===== src/rtl/err2clrst_pkg.sv =====
// Shared colour-state codes and the signed error classifier for the
// multi-channel temperature-servo indicator encoder.
package err2clrst_pkg;

    localparam logic [1:0] CLR_LOW   = 2'b00;
    localparam logic [1:0] CLR_SLOW  = 2'b01;
    localparam logic [1:0] CLR_SHIGH = 2'b10;
    localparam logic [1:0] CLR_HIGH  = 2'b11;
    localparam logic [1:0] CLR_RST   = CLR_SHIGH;

    // Operands arrive already sign-extended from W+2 bits; supports W up to 62.
    localparam int unsigned CLS_W = 64;

    // t must be non-negative; a value sitting on a boundary takes the higher code.
    function automatic logic [1:0] clr_classify(input logic signed [CLS_W-1:0] v,
                                                input logic signed [CLS_W-1:0] t);
        logic signed [CLS_W-1:0] neg_t;
        neg_t = -t;
        if (v < neg_t) begin
            return CLR_LOW;
        end else if (v < 0) begin
            return CLR_SLOW;
        end else if (v < t) begin
            return CLR_SHIGH;
        end else begin
            return CLR_HIGH;
        end
    endfunction

endpackage


===== src/rtl/err2clrst_ch.sv =====
// One channel: dead-band classification (stage 1), persistence filter
// (stage 2) and the out-of-range live/sticky bits.
module err2clrst_ch
    import err2clrst_pkg::*;
#(
    parameter int unsigned W    = 16,
    parameter int unsigned HOLD = 4,
    parameter int unsigned CW   = 8
) (
    input  logic         clk,
    input  logic         rst,
    input  logic [W-1:0] in_val,
    input  logic [W-1:0] thr,
    input  logic [W-1:0] hyst_pos,
    input  logic         clr_sticky,
    output logic [1:0]   clrst,
    output logic         oor,
    output logic         oor_next,
    output logic         oor_sticky
);

    localparam int unsigned    XW     = W + 2;
    localparam logic [CW-1:0]  HOLD_C = CW'(HOLD);

    logic signed [XW-1:0]    in_x, thr_x, hyst_x, a_x, b_x;
    logic signed [CLS_W-1:0] a_w, b_w, thr_w;
    logic [1:0]              cls_a, cls_b;

    logic [1:0]    cand_d, cand_q;
    logic [1:0]    clrst_d, clrst_q;
    logic [1:0]    pend_d, pend_q;
    logic [CW-1:0] cnt_d, cnt_q, cnt_inc;
    logic          oor_d, oor_q;
    logic          sticky_d, sticky_q;

    // hyst_pos is already clamped non-negative by the top level.
    assign in_x   = {{2{in_val[W-1]}}, in_val};
    assign thr_x  = thr[W-1] ? '0 : {2'b00, thr};
    assign hyst_x = {2'b00, hyst_pos};
    assign a_x    = in_x - hyst_x;
    assign b_x    = in_x + hyst_x;

    assign a_w   = {{(CLS_W-XW){a_x[XW-1]}}, a_x};
    assign b_w   = {{(CLS_W-XW){b_x[XW-1]}}, b_x};
    assign thr_w = {{(CLS_W-XW){thr_x[XW-1]}}, thr_x};

    assign cls_a   = clr_classify(a_w, thr_w);
    assign cls_b   = clr_classify(b_w, thr_w);
    assign cnt_inc = cnt_q + CW'(1);

    always_comb begin
        cand_d  = (cls_a == cls_b) ? cls_a : clrst_q;
        clrst_d = clrst_q;
        pend_d  = pend_q;
        cnt_d   = cnt_q;
        if (cand_q == clrst_q) begin
            cnt_d = '0;
        end else if (cand_q != pend_q) begin
            pend_d = cand_q;
            cnt_d  = CW'(1);
            if (HOLD == 1) begin
                clrst_d = cand_q;
                cnt_d   = '0;
            end
        end else begin
            cnt_d = cnt_inc;
            if (cnt_inc >= HOLD_C) begin
                clrst_d = cand_q;
                cnt_d   = '0;
            end
        end
        oor_d    = (clrst_d == CLR_LOW) || (clrst_d == CLR_HIGH);
        // A fresh out-of-range cycle beats a coincident clear.
        sticky_d = oor_d | (sticky_q & ~clr_sticky);
    end

    always_ff @(posedge clk or posedge rst) begin
        if (rst) begin
            cand_q   <= CLR_RST;
            clrst_q  <= CLR_RST;
            pend_q   <= CLR_RST;
            cnt_q    <= '0;
            oor_q    <= 1'b0;
            sticky_q <= 1'b0;
        end else begin
            cand_q   <= cand_d;
            clrst_q  <= clrst_d;
            pend_q   <= pend_d;
            cnt_q    <= cnt_d;
            oor_q    <= oor_d;
            sticky_q <= sticky_d;
        end
    end

    assign clrst      = clrst_q;
    assign oor        = oor_q;
    assign oor_next   = oor_d;
    assign oor_sticky = sticky_q;

endmodule


===== src/rtl/err2clrst_mc.sv =====
// Multi-channel error-to-colour encoder: slices the flat buses, clamps the
// shared dead-band and registers the any-out-of-range summary.
module err2clrst_mc
    import err2clrst_pkg::*;
#(
    parameter int unsigned NCH  = 4,
    parameter int unsigned W    = 16,
    parameter int unsigned HOLD = 4,
    parameter int unsigned CW   = 8
) (
    input  logic             clk,
    input  logic             rst,
    input  logic [NCH*W-1:0] in_flat,
    input  logic [NCH*W-1:0] thr_flat,
    input  logic [W-1:0]     hyst,
    input  logic             clr_sticky,
    output logic [NCH*2-1:0] clrst_flat,
    output logic [NCH-1:0]   oor,
    output logic [NCH-1:0]   oor_sticky,
    output logic             any_oor
);

    logic [W-1:0]   hyst_pos;
    logic [NCH-1:0] oor_next;
    logic           any_oor_d, any_oor_q;

    assign hyst_pos = hyst[W-1] ? '0 : hyst;

    for (genvar k = 0; k < NCH; k++) begin : g_ch
        err2clrst_ch #(
            .W    (W),
            .HOLD (HOLD),
            .CW   (CW)
        ) u_ch (
            .clk        (clk),
            .rst        (rst),
            .in_val     (in_flat[k*W +: W]),
            .thr        (thr_flat[k*W +: W]),
            .hyst_pos   (hyst_pos),
            .clr_sticky (clr_sticky),
            .clrst      (clrst_flat[2*k +: 2]),
            .oor        (oor[k]),
            .oor_next   (oor_next[k]),
            .oor_sticky (oor_sticky[k])
        );
    end

    always_comb begin
        any_oor_d = |oor_next;
    end

    always_ff @(posedge clk or posedge rst) begin
        if (rst) begin
            any_oor_q <= 1'b0;
        end else begin
            any_oor_q <= any_oor_d;
        end
    end

    assign any_oor = any_oor_q;

endmodule

===== config.mk =====
export PLATFORM = asap7
export DESIGN_NAME = err2clrst_mc
export DESIGN_NICKNAME = d
export VERILOG_FILES = /design/src/rtl/err2clrst_pkg.sv /design/src/rtl/err2clrst_ch.sv /design/src/rtl/err2clrst_mc.sv
export SDC_FILE = /design/constraint.sdc
export NUM_CORES = 1
export LEC_CHECK = 0
export BUFFER_PORTS_ARGS = -buffer_cell BUFx2_ASAP7_75t_R
export CAP_MARGIN = 20
export CELL_PAD_IN_SITES_DETAIL_PLACEMENT = 1
export CELL_PAD_IN_SITES_GLOBAL_PLACEMENT = 1
export CORE_MARGIN = 1
export CORE_UTILIZATION = 30
export CORNER = BC
export CTS_CLUSTER_SIZE = 20
export DETAILED_ROUTE_END_ITERATION = 10
export GPL_TIMING_DRIVEN = 0
export PLACE_DENSITY_LB_ADDON = 0.1
export SLEW_MARGIN = 30
export SYNTH_ARGS = -nofsm -noshare
export SYNTH_HDL_FRONTEND = slang
export SYNTH_SLANG_ARGS = --single-unit

===== constraint.sdc =====
# times in ps, capacitances in fF
create_clock -name clk -period 810 [get_ports clk]
set_input_delay 40.5 -clock clk [delete_from_list [all_inputs] [get_ports clk]]
set_output_delay 40.5 -clock clk [all_outputs]
set_load 2 [all_outputs]

Word-level counts from Yosys, hierarchy flattened
Cells that the tools add are included.

Reductions and logical operators: 13. Magnitude comparators: 28. Add/subtract/negate cells: 16. Equality and inequality tests: 16. Mux-type cells: 57. Bitwise operators: 13.

Operators with widths (number): < comparator 17 x 64 -> 1 bit (8); negator 18 -> 64 bit (4); < comparator 17 x 1 -> 1 bit, second input constant (8); < comparator 17 x 16 -> 1 bit (8); two-way mux 8 bit (12); two-way mux 15 bit (5); adder 16 x 16 -> 17 bit (4); subtractor 16 x 16 -> 17 bit (4); two-way mux 2 bit (32); adder 8 x 1 -> 8 bit, second input constant (4); greater-or-equal comparator 8 x 3 -> 1 bit, second input constant (4); == test 2 bit (8); == test 2 bit, second input constant (4); logical NOT 2 bit (4); two-way mux 1 bit (8); != test 2 bit (4); AND reduction 2 bit (4); inverter 1 bit (5); bitwise AND 1 bit (4); logical OR 1 bit (4); bitwise OR 1 bit (4); OR reduction 4 bit (1).

Input port bits: 147. Flip-flop bits (word level): 65.

Longest topological paths before layout
Gate-level depths: netlist (run 1).

Depth in word-level cells: 8. Depth in mapped cells: 24.

Hierarchy
A second synthesis (run 1) with hierarchy kept.

Cells, all modules: 2226. Area, all modules: 260.166 µm².

By module, submodules not included: err2clrst_ch (g_ch[1].u_ch ...) (seq. area each 3.791 µm², cells an instance 556, times used 3, area each 64.794 µm²); err2clrst_ch (g_ch[0].u_ch) (seq. area each 3.791 µm², cells an instance 535, times used 1, area each 62.884 µm²); err2clrst_mc (seq. area each 0.379 µm², cells an instance 23, times used 1, area each 2.901 µm²).

Least setup slack after synthesis (run 1)
Ideal clock, no wire load.

Path type: input -> register. Start point: in hyst[15]. End point: reg g_ch[1].u_ch.cand_q[1]. Path slack: 185.8 ps. Arrival: 609.3 ps. Stages on the path: 24. Path buffers: 4. Library setup time: 14.9 ps. Cells stage by stage: INVx4 > BUFx2 > BUFx2 > BUFx2 > BUFx2 > NAND2x1 > INVx1 > FAx1 > INVx1 > FAx1 > NOR2x1 > OA211x2 > AOI221x1 > AO21x1 > AO22x1 > AO21x1 > XNOR2x2 > AND3x1 > OR3x1 > AO221x1 > NAND3x1 > AND3x1 > OR3x1 > AO32x1.

Longest elaborated chain between the ends: 8. Elaborated cells between the ends (all ways): 17. Those cells by class: add/sub (2); order compare (6); eq/ne (1); mux (8).

Ends and longest elaborated chain: start: declaration (RTL line err2clrst_mc.sv:15) `input logic [W-1:0] hyst,`; two-way mux 15 bit (*) (RTL line err2clrst_mc.sv:27) `assign hyst_pos = hyst[W-1] ? '0 : hyst;`; parallel branches: the longest is 6 deep, another holds < comparator 17 x 64 -> 1 bit; two-way mux 2 bit (*) (RTL line err2clrst_ch.sv:52) `cand_d = (cls_a == cls_b) ? cls_a : clrst_q;`; net g_ch[1].u_ch.cand_d[1] (RTL line err2clrst_ch.sv:29) `logic [1:0] cand_d, cand_q;`; end signal: assignment (RTL line err2clrst_ch.sv:86) `cand_q <= cand_d;`; end: declaration (RTL line err2clrst_ch.sv:29).

Mark *: on every way through the listed nets, which the timed path passes. A chain may end at the register's enable or synchronous reset.

Worst setup path after layout (run 1)
Same ends and word-level chain as after synthesis.

==> results of run 1 <==
## path summary, 6_finish.rpt
check,cells past startpoint,slack (ps),endpoint
max,25,28,g_ch[1].u_ch.cand_q[1]
min,3,22,g_ch[2].u_ch.oor_sticky
max reg2reg,7,592,any_oor
min reg2reg,1,49,g_ch[3].u_ch.pend_q[1]
max in group asynchronous,2,712,g_ch[2].u_ch.clrst[1]
min in group asynchronous,2,35,g_ch[0].u_ch.cnt_q[0]
## state kept, by name, summed over array words and instances (netlist names)
signal                cells
g_ch.u_ch.cnt_q           8
g_ch.u_ch.cand_q          8
g_ch.u_ch.pend_q          8
g_ch.u_ch.clrst           8
g_ch.u_ch.oor_sticky      4
any_oor                   1
g_ch.u_ch.oor             4
## worst min-delay path: cells and delay by family
kind	cells	cell delay (ps)
buffers and inverters	2	18
AOI/OAI and AO/OA	1	16
## logic make-up after synthesis
logic type	Yosys count
flip-flops	41
other	1
AND/OR/NAND/NOR	1003
AO/OA/AOI/OAI	837
adder cells (fa/ha/maj)	108
buffers and inverters	340
XOR/XNOR	264
## area by class of cell
type / count / area share
Timing Repair Buffer: 131 / 0.03068
Clock buffer: 5 / 0.002811
Tie cell: 41 / 0.005762
Inverter: 184 / 0.02637
Clock inverter: 3 / 0.0008432
Tap cell: 286 / 0.02680
Buffer: 156 / 0.04010
Multi-Input combinational cell: 2212 / 0.8167
Sequential cell: 41 / 0.04994
## cells in the final DEF (no fill, tap or decap), types with 45 or more instances in the layout
cell type  netlist  final
OAI21x1         57     57
MAJx2           99     99
INVx1          177    176
AND2x2         214    214
XNOR2x2        211    211
BUFx2          114    245
AO221x1         73     73
AND3x1         107    107
OR3x1          131    131
OR4x1           55     55
OA21x2         122    122
AOI21x1         45     45
OR2x2           93     93
AND4x1          58     58
NOR2x1          93     93
OA211x2         96     96
AO21x1         195    195
NAND2x1        179    179
## per-layer routing
layer / global-route usage / vias up
M4: 0.02776 / 175
M3: 0.2475 / 1462
M2: 0.2559 / 15490
M6: 0 / 0
M1: - / 9838
M5: 0.02088 / 2
M7: 0 / -
## where the power goes
group	total (mW)	internal (mW)	switching (mW)
combinational	0.984	0.495	0.490
sequential	0.151	0.119	0.0323
clock	0.0626	0.0304	0.0321
total	1.20	0.644	0.554
==> run metrics, run 1 <==
Fillers 5744; Pwr Total 1.198 mW; Tot GR Track Use 0.1147; Final Net Count 2928; first-pass GRT wire length 15.53 mm; setup TNS 0 ps; ys flop type DFFASRHQNx1; worst setup margin 27.63 ps; clock buffer depth 2; final instance area 311.2 um2; Ports 164; drt wl/cell 3.581 um; Simple-Gate Fraction of Synth Area 0.3210; Reg area 15.54 um2; Hold Path Class in2reg; post-synthesis xor/xnor area fraction 0.1464; Least-Margin Pin Slew 153.9 ps; CP Capture Type register; Placed Area 310.1 um2; crit path time final 782.4 ps; status finished, final reports clean; post-synth top area cell XNOR2x2; worst hold start clr_sticky; Highest Signal Layer M6; max-slew violation count 0; share of cells above drive strength 1 0.4645; clk slew on worst S/H paths 15 ps; initial DRC count 639; main combinational cell family by area after synthesis compound AO/OA/AOI/OAI gates; Post-CTS Resized 0; Max stage delay cell, worst path FAx1; setup violators final 0; crit-path most repeated cell BUFx2; Max stage delay on crit path 64 ps; vias in the first global route 24730; # diodes 0; area share of fa/ha/maj cells after synthesis 0.05105; relative slew slack 0.5191; row count 114; CP Data Required Time 834 ps; Syn. warnings 1; Port Buffers 131; mean post-synth cell area 0.1120 um2; via count 26970; DP HPWL 8.996 mm; GPL Wtd Cong 0.6194; crit path kind in2reg; hold_ws 22.29 ps; RSZ-0062 raised after global routing false; M3 wire len 5.481 mm; H-tree depth 2; WL final 10.95 mm; TritonRoute pass-1 iters 4; Synth top cells by count AND2x2 (214), XNOR2x2 (211), AO21x1 (195); DIE AREA 1097 um2; mapped cell area 290.4 um2; M2 WL 4.221 mm; P_leak 209.3 nW; area of the multi-input gates 254.2 um2; clk sinks 41; CP Buf/Inv Count 8; final core occ 0.3256; Syn Inst Count 2594; CORE AREA 955.7 um2; Synth area leaders XNOR2x2 (12%), AND2x2 (6.4%), AO21x1 (5.9%); Setup Skew 3.315 ps; DRC 0; Yosys top cell area share 0.1165; Routed Antenna Nets 0; post-CTS setup buffers 0; register area share after synthesis 0.05351; Arrival @ worst endpoint 806 ps; cts hold-fix bufs 0; M4 wire len 954 um; crit start category primary input; PD cells 3850 nW/um2; Layout area overhead 7.159%; CTS tree built; RR Startpoint g_ch[2].u_ch.cand_q[1]; CTS root buf BUFx8; fraction of registers with async set or reset after synthesis 1.000; most frequent cell after synthesis AND2x2; Post-Layout Cell Count 3059; largest net degree at the start of global routing 42; Placed Cells 3051; Initial Util 0.3039; Distinct cells, synth 57; final count of hold timing violations 0; drt via density 8.816; Worst-Skew Late Latency 40 ps; die width 33.11 um; CTS Buf Count 5; Critical Path Fanout Max 10; die height 33.11 um; maxcap violations 0; #FFs+latches synth 41; Largest delay share family, worst path buffers and inverters; Place WS -2.283 ps; period utilization 0.9659; Congestion Overflow GR 0; Setup crit start hyst[15]; Compound-Gate Fraction of Synth Area 0.3567; maximum vdd drop 0.001525 V; Max Clock Freq 1278 MHz
(Power assumes the default switching activity.)
==> inputs of run 2 (changes only) <==
Settings changed: PLACE_DENSITY set to 0.62, PLACE_DENSITY_LB_ADDON 0.1 to unset.
==> run 2 against run 1 <==
  * Clock skew rose by 0.62 ps
  * Routed wire length is 5.1% lower
  * Clock power grew 6.5%
  * Register-to-register slack about the same
  * First-iteration DRC count fell by 3.8%
  * Sequential share of layout area is essentially flat
  * Sequential power is essentially flat
  * Global-route usage down 0.60 points
  * Design area barely moved
  * Setup slack better by 42 ps
  * Combinational power is essentially flat
  * Largest power group unchanged
  * Highest routed layer unchanged
==> run metrics, run 2 (synthesized netlist as in run 1, its figures left out) <==
CTS Buf Count 5 (unchanged); M3 wire len 5.077 mm (-7.4%); Max Clock Freq 1351 MHz (+5.7%); M4 wire len 1.208 mm (+27%); Setup Skew 3.934 ps (+0.6181 ps); maxcap violations 0 (unchanged); GPL Wtd Cong 0.6297 (+1.7%); clock buffer depth 2 (unchanged); crit path kind in2reg; clk slew on worst S/H paths 16 ps (about the same); cts hold-fix bufs 0 (unchanged); commonest non-fill, non-tap cell in the layout BUFx2; Hold Crit Endpoint g_ch[0].u_ch.oor_sticky; setup violators final 0 (unchanged); period utilization 0.9138 (-0.05213); share of cells above drive strength 1 0.4643 (about the same); M2 WL 3.659 mm (-13%); H-tree depth 2 (unchanged); RR Endpoint any_oor; die height 33.11 um (unchanged); CTS root buf BUFx8; Port Buffers 131 (unchanged); Post-CTS Resized 0 (unchanged); CORE AREA 955.7 um2 (unchanged); vias in the first global route 24570 (-0.66%); CP Data Required Time 839 ps (+5 ps); via count 26940 (-0.11%); most frequent cells in the layout BUFx2 (245), AND2x2 (214), XNOR2x2 (211); RSZ-0062 raised after global routing false; status finished, final reports clean; Hold Path Class in2reg; Least-Margin Pin Slew 173.9 ps (+20.02 ps); Tot GR Track Use 0.1087 (-0.006009); WL final 10.39 mm (-5.1%); Ports 164 (unchanged); worst hold start clr_sticky; crit path time final 740.2 ps (-42.22 ps); Layout area overhead 7.173% (about the same); Congestion Overflow GR 0 (unchanged); CTS tree built; post-CTS setup buffers 0 (unchanged); row count 114 (unchanged); Critical Path Fanout Max 10 (unchanged); relative slew slack 0.4565 (-0.06258); Fillers 5812 (+1.2%); P_leak 209.4 nW (about the same); largest net degree at the start of global routing 42 (unchanged); # diodes 0 (unchanged); Reg2Reg Setup Slack 593 ps (about the same); Placed Area 310.1 um2 (unchanged); hold_ws 21.34 ps (-0.9517 ps); PD cells 3847 nW/um2 (about the same); drt wl/cell 3.399 um (-5.1%); worst r2r path cells 7 (unchanged); TritonRoute pass-1 iters 4 (unchanged); Worst-Skew Late Latency 42 ps (+2 ps); hold depth 3 (unchanged); setup TNS 0 ps (unchanged); Routed Antenna Nets 0 (unchanged); initial DRC count 615 (-3.8%); RR Startpoint g_ch[1].u_ch.cand_q[1]; DP HPWL 8.553 mm (-4.9%); Final Net Count 2928 (unchanged); Initial Util 0.3039 (unchanged); CP Capture Type register; Arrival @ worst endpoint 769 ps (-37 ps); final count of hold timing violations 0 (unchanged); die width 33.11 um (unchanged); max-slew violation count 0 (unchanged); clk sinks 41 (unchanged); crit start category primary input; DRC 0 (unchanged); final instance area 311.3 um2 (about the same); DIE AREA 1097 um2 (unchanged); maximum vdd drop 0.001696 V (+11%); drt via density 8.809 (about the same); first-pass GRT wire length 14.82 mm (-4.6%); final core occ 0.3257 (about the same)
run 2: cell types whose count changed in the layout (fill, tap and decap cells not counted):
cell,before,now
INVx5,1,0
BUFx12,0,1
INVx4,2,1
run 2: worst max path at each step:
stage / from / end / slack [ps] / depth (start not counted)
floorplan: hyst[15] / g_ch[1].u_ch.cand_q[1] / 186 / 24
global placement: hyst[15] / g_ch[1].u_ch.cand_q[1] / 36 / 25
detailed placement: hyst[15] / g_ch[1].u_ch.cand_q[1] / 32 / 25
CTS: hyst[15] / g_ch[1].u_ch.cand_q[1] / 75 / 25
global route: hyst[15] / g_ch[1].u_ch.cand_q[1] / 45 / 25
finish: hyst[15] / g_ch[1].u_ch.cand_q[1] / 70 / 25
run 2: layout make-up:
| class | instances | area, um2 | share of cell area |
|---|---|---|---|
| Multi-Input combinational cell | 2212 | 254.2 | 0.8166 |
| Sequential cell | 41 | 15.54 | 0.04993 |
| Buffer | 156 | 12.48 | 0.04010 |
| Timing Repair Buffer | 131 | 9.550 | 0.03068 |
| Tap cell | 286 | 8.340 | 0.02679 |
| Inverter | 184 | 8.209 | 0.02637 |
| Tie cell | 41 | 1.793 | 0.005761 |
| Clock buffer | 6 | 1.108 | 0.003560 |
| Clock inverter | 1 | 0.07290 | 0.0002342 |
run 2: worst max-delay path, stage by stage:
cell and delay (ps):
BUFx2 16, INVx4 12, BUFx2 30, BUFx2 37
BUFx2 36, BUFx2 39, NAND2x1 26, INVx1 59
FAx1 59, INVx1 22, FAx1 42, NOR2x1 22
OA211x2 28, AOI221x1 28, AO21x1 30, AO22x1 27
AO21x1 27, XNOR2x2 32, AND3x1 12, OR3x1 20
AO221x1 23, NAND3x1 20, AND3x1 26, OR3x1 13
AO32x1 18
run 2: power breakdown:
| group | switching, mW | total [mW] | internal, mW |
|---|---|---|---|
| Sequential | 0.0310 | 0.150 | 0.119 |
| Clock | 0.0298 | 0.0667 | 0.0369 |
| Combinational | 0.486 | 0.981 | 0.495 |
| Total | 0.547 | 1.20 | 0.651 |
run 2: stage by stage:
stage | worst slack, ps | std cells | power (mW)
finish | 69.85 | 3058 | 1.198
global placement | 36.07 | 3051 | 1.117
global route | 44.61 | 3058 | 1.242
floorplan | 185.8 | 2634 | 0.9922
CTS | 74.88 | 3058 | 1.199
detailed placement | 31.92 | 3051 | 1.131
run 2: layer usage:
layer / up-vias / share of wire / GRT usage
M1: 9836 / - / -
M7: - / 0 / 0
M2: 15240 / 0.35 / 0.2342
M5: 8 / 0.043 / 0.03025
M6: 0 / 0.00029 / 0
M4: 246 / 0.12 / 0.03448
M3: 1605 / 0.49 / 0.2274
==> inputs of run 3 (changes only) <==
Settings changed: CORE_UTILIZATION 30 to 37, PLACE_DENSITY 0.62 to 0.75.
Clock period 810 ps to 615 ps, I/O delays scaled along.
==> run 3 against run 2 <==
  * Sequential cell count unchanged
  * Design area shrank 0.23%
  * Cell count decreased by 0.88%
  * Count of clock-buffer cells in the layout stayed put
  * Sequential share of layout area is essentially flat
  * Critical path type unchanged
  * Routed wire length fell by 5.8%
  * First-iteration DRC count grew 7.2%
  * Worst hold slack got worse by 8.5 ps
  * Register-to-register slack got worse by 200 ps
==> run metrics, run 3 (synthesized netlist as in run 1, its figures left out) <==
status finished, final reports clean; DRC 0 (unchanged); WL final 9.796 mm (-5.8%); Worst-Skew Late Latency 42 ps (about the same); setup violators final 0 (unchanged); crit start category primary input; TritonRoute pass-1 iters 4 (unchanged); relative slew slack 0.4942 (+0.03770); first-pass GRT wire length 14.15 mm (-4.5%); Setup crit start hyst[15]; largest net degree at the start of global routing 42 (unchanged); CORE AREA 777.9 um2 (-19%); M3 wire len 4.824 mm (-5.0%); most frequent cells in the layout BUFx2 (242), AND2x2 (214), XNOR2x2 (211); clk sinks 41 (unchanged); hold depth 3 (unchanged); commonest non-fill, non-tap cell in the layout BUFx2; crit path kind in2reg; Layout area overhead 6.928%; DP HPWL 8.070 mm (-5.7%); Port Buffers 131 (unchanged); M2 WL 3.215 mm (-12%); Place WS -149.8 ps (-181.7 ps); max-slew violation count 0 (unchanged); crit path time final 588.5 ps; Tot GR Track Use 0.1251 (+0.01642); via count 26900 (-0.13%); final count of hold timing violations 0 (unchanged); Least-Margin Pin Slew 161.8 ps (-12.06 ps); RR Endpoint any_oor; Ports 164 (unchanged); Hold Crit Endpoint g_ch[0].u_ch.oor_sticky; CP Capture Type register; period utilization 0.9569; maximum vdd drop 0.001772 V (+4.5%); H-tree depth 2 (unchanged); CTS Buf Count 5 (unchanged); GPL Wtd Cong 0.6602 (+4.8%); maxcap violations 0 (unchanged); Highest Signal Layer M6; hold_ws 12.81 ps (-8.531 ps); Arrival @ worst endpoint 618 ps (-151 ps); row count 103 (-9.6%); M4 wire len 1.300 mm (+7.6%); CTS tree built; CP Data Required Time 644 ps (-195 ps); RSZ-0062 raised after global routing false; Hold Path Class in2reg; drt wl/cell 3.232 um (-4.9%); RR Startpoint g_ch[1].u_ch.cand_q[1]; final core occ 0.3992 (+0.07353); clk slew on worst S/H paths 17 ps (+2 ps); Reg2Reg Setup Slack 394 ps (-199 ps); Max Clock Freq 1699 MHz; Congestion Overflow GR 0 (unchanged); Setup Skew 4.622 ps (+0.6887 ps); die width 30.02 um (-9.4%); P_leak 209.6 nW (about the same); worst hold start clr_sticky; Routed Antenna Nets 0 (unchanged); worst r2r path cells 7 (unchanged); PD cells 5062 nW/um2 (+32%); clock buffer depth 2 (unchanged); die height 30.02 um (-9.4%); initial DRC count 659 (+7.2%); vias in the first global route 24750 (+0.74%); CTS root buf BUFx8; Final Net Count 2928 (unchanged); # diodes 0 (unchanged); worst setup margin 26.50 ps (-43.35 ps); Critical Path Fanout Max 28 (+18); cts hold-fix bufs 0 (unchanged); Initial Util 0.3734 (+0.06947); share of cells above drive strength 1 0.4648 (+0.0005538); setup TNS 0 ps (unchanged); drt via density 8.876 (+0.76%); DIE AREA 901.0 um2 (-18%)
## run 3: cell types whose count changed in the layout (fill, tap and decap cells not counted)
cell    change
BUFx2       -3
BUFx3       +3
BUFx12      -1
BUFx8       +1
INVx1       -1
INVx3       +1
INVx4       +1
## run 3: where the power goes
part	switching, mW	total, mW	internal (mW)
Clock	0.0401	0.0861	0.0460
Sequential	0.0414	0.198	0.157
Combinational	0.636	1.29	0.652
Total	0.718	1.57	0.854
## run 3: timing repair
action                                  4_1_cts  5_1_grt
gates resized for setup                       2        1
endpoints found under the setup margin        7        1
pin swaps                                     2        0
setup buffers                                 2        0
## run 3: worst max-delay path by stage
stage / slack [ps] / end / depth (start not counted)
floorplan: 0.5 / g_ch[1].u_ch.cand_q[1] / 24
global placement: -135 / g_ch[1].u_ch.cand_q[1] / 25
detailed placement: -150 / g_ch[1].u_ch.cand_q[1] / 25
CTS: 14 / g_ch[1].u_ch.cand_q[1] / 23
global route: 10 / g_ch[1].u_ch.cand_q[1] / 23
finish: 26 / g_ch[1].u_ch.cand_q[1] / 23
## run 3: metrics by stage
| step | power [mW] | std cells | instance area, um2 |
|---|---|---|---|
| 2_1_floorplan | 1.307 | 2634 | 292.2 |
| 3_3_place_gp | 1.460 | 3023 | 309.3 |
| 3_5_place_dp | 1.483 | 3023 | 309.3 |
| 4_1_cts | 1.571 | 3031 | 310.5 |
| 5_1_grt | 1.625 | 3031 | 310.6 |
| 6_report | 1.572 | 3031 | 310.6 |
## run 3: per-layer routing
metal,vias up,GRT usage
M1,9841,-
M2,14940,0.2634
M3,1833,0.2652
M4,270,0.04253
M5,18,0.03508
M6,0,0
M7,-,0
## run 3: final cells by class
class | count | area, um2
Inverter | 184 | 8.238
Fill cell | 5159 | 467.3
Tap cell | 258 | 7.523
Tie cell | 41 | 1.793
Clock buffer | 6 | 1.050
Sequential cell | 41 | 15.54
Timing Repair Buffer | 133 | 9.725
Clock inverter | 2 | 0.1604
Multi-Input combinational cell | 2212 | 254.2
Buffer | 154 | 12.35
## run 3: critical path: stages
cell and delay [ps]:
BUFx2 16, INVx4 12, BUFx2 29, BUFx3 43
NAND2x1 36, INVx3 29, FAx1 31, INVx1 19
FAx1 26, NOR2x1 19, OA211x2 27, AOI221x1 27
AO21x1 30, AO22x1 28, AO21x1 27, XNOR2x2 32
AND3x1 13, OR3x1 20, AO221x1 23, NAND3x1 20
AND3x1 26, OR3x1 13, AO32x1 18
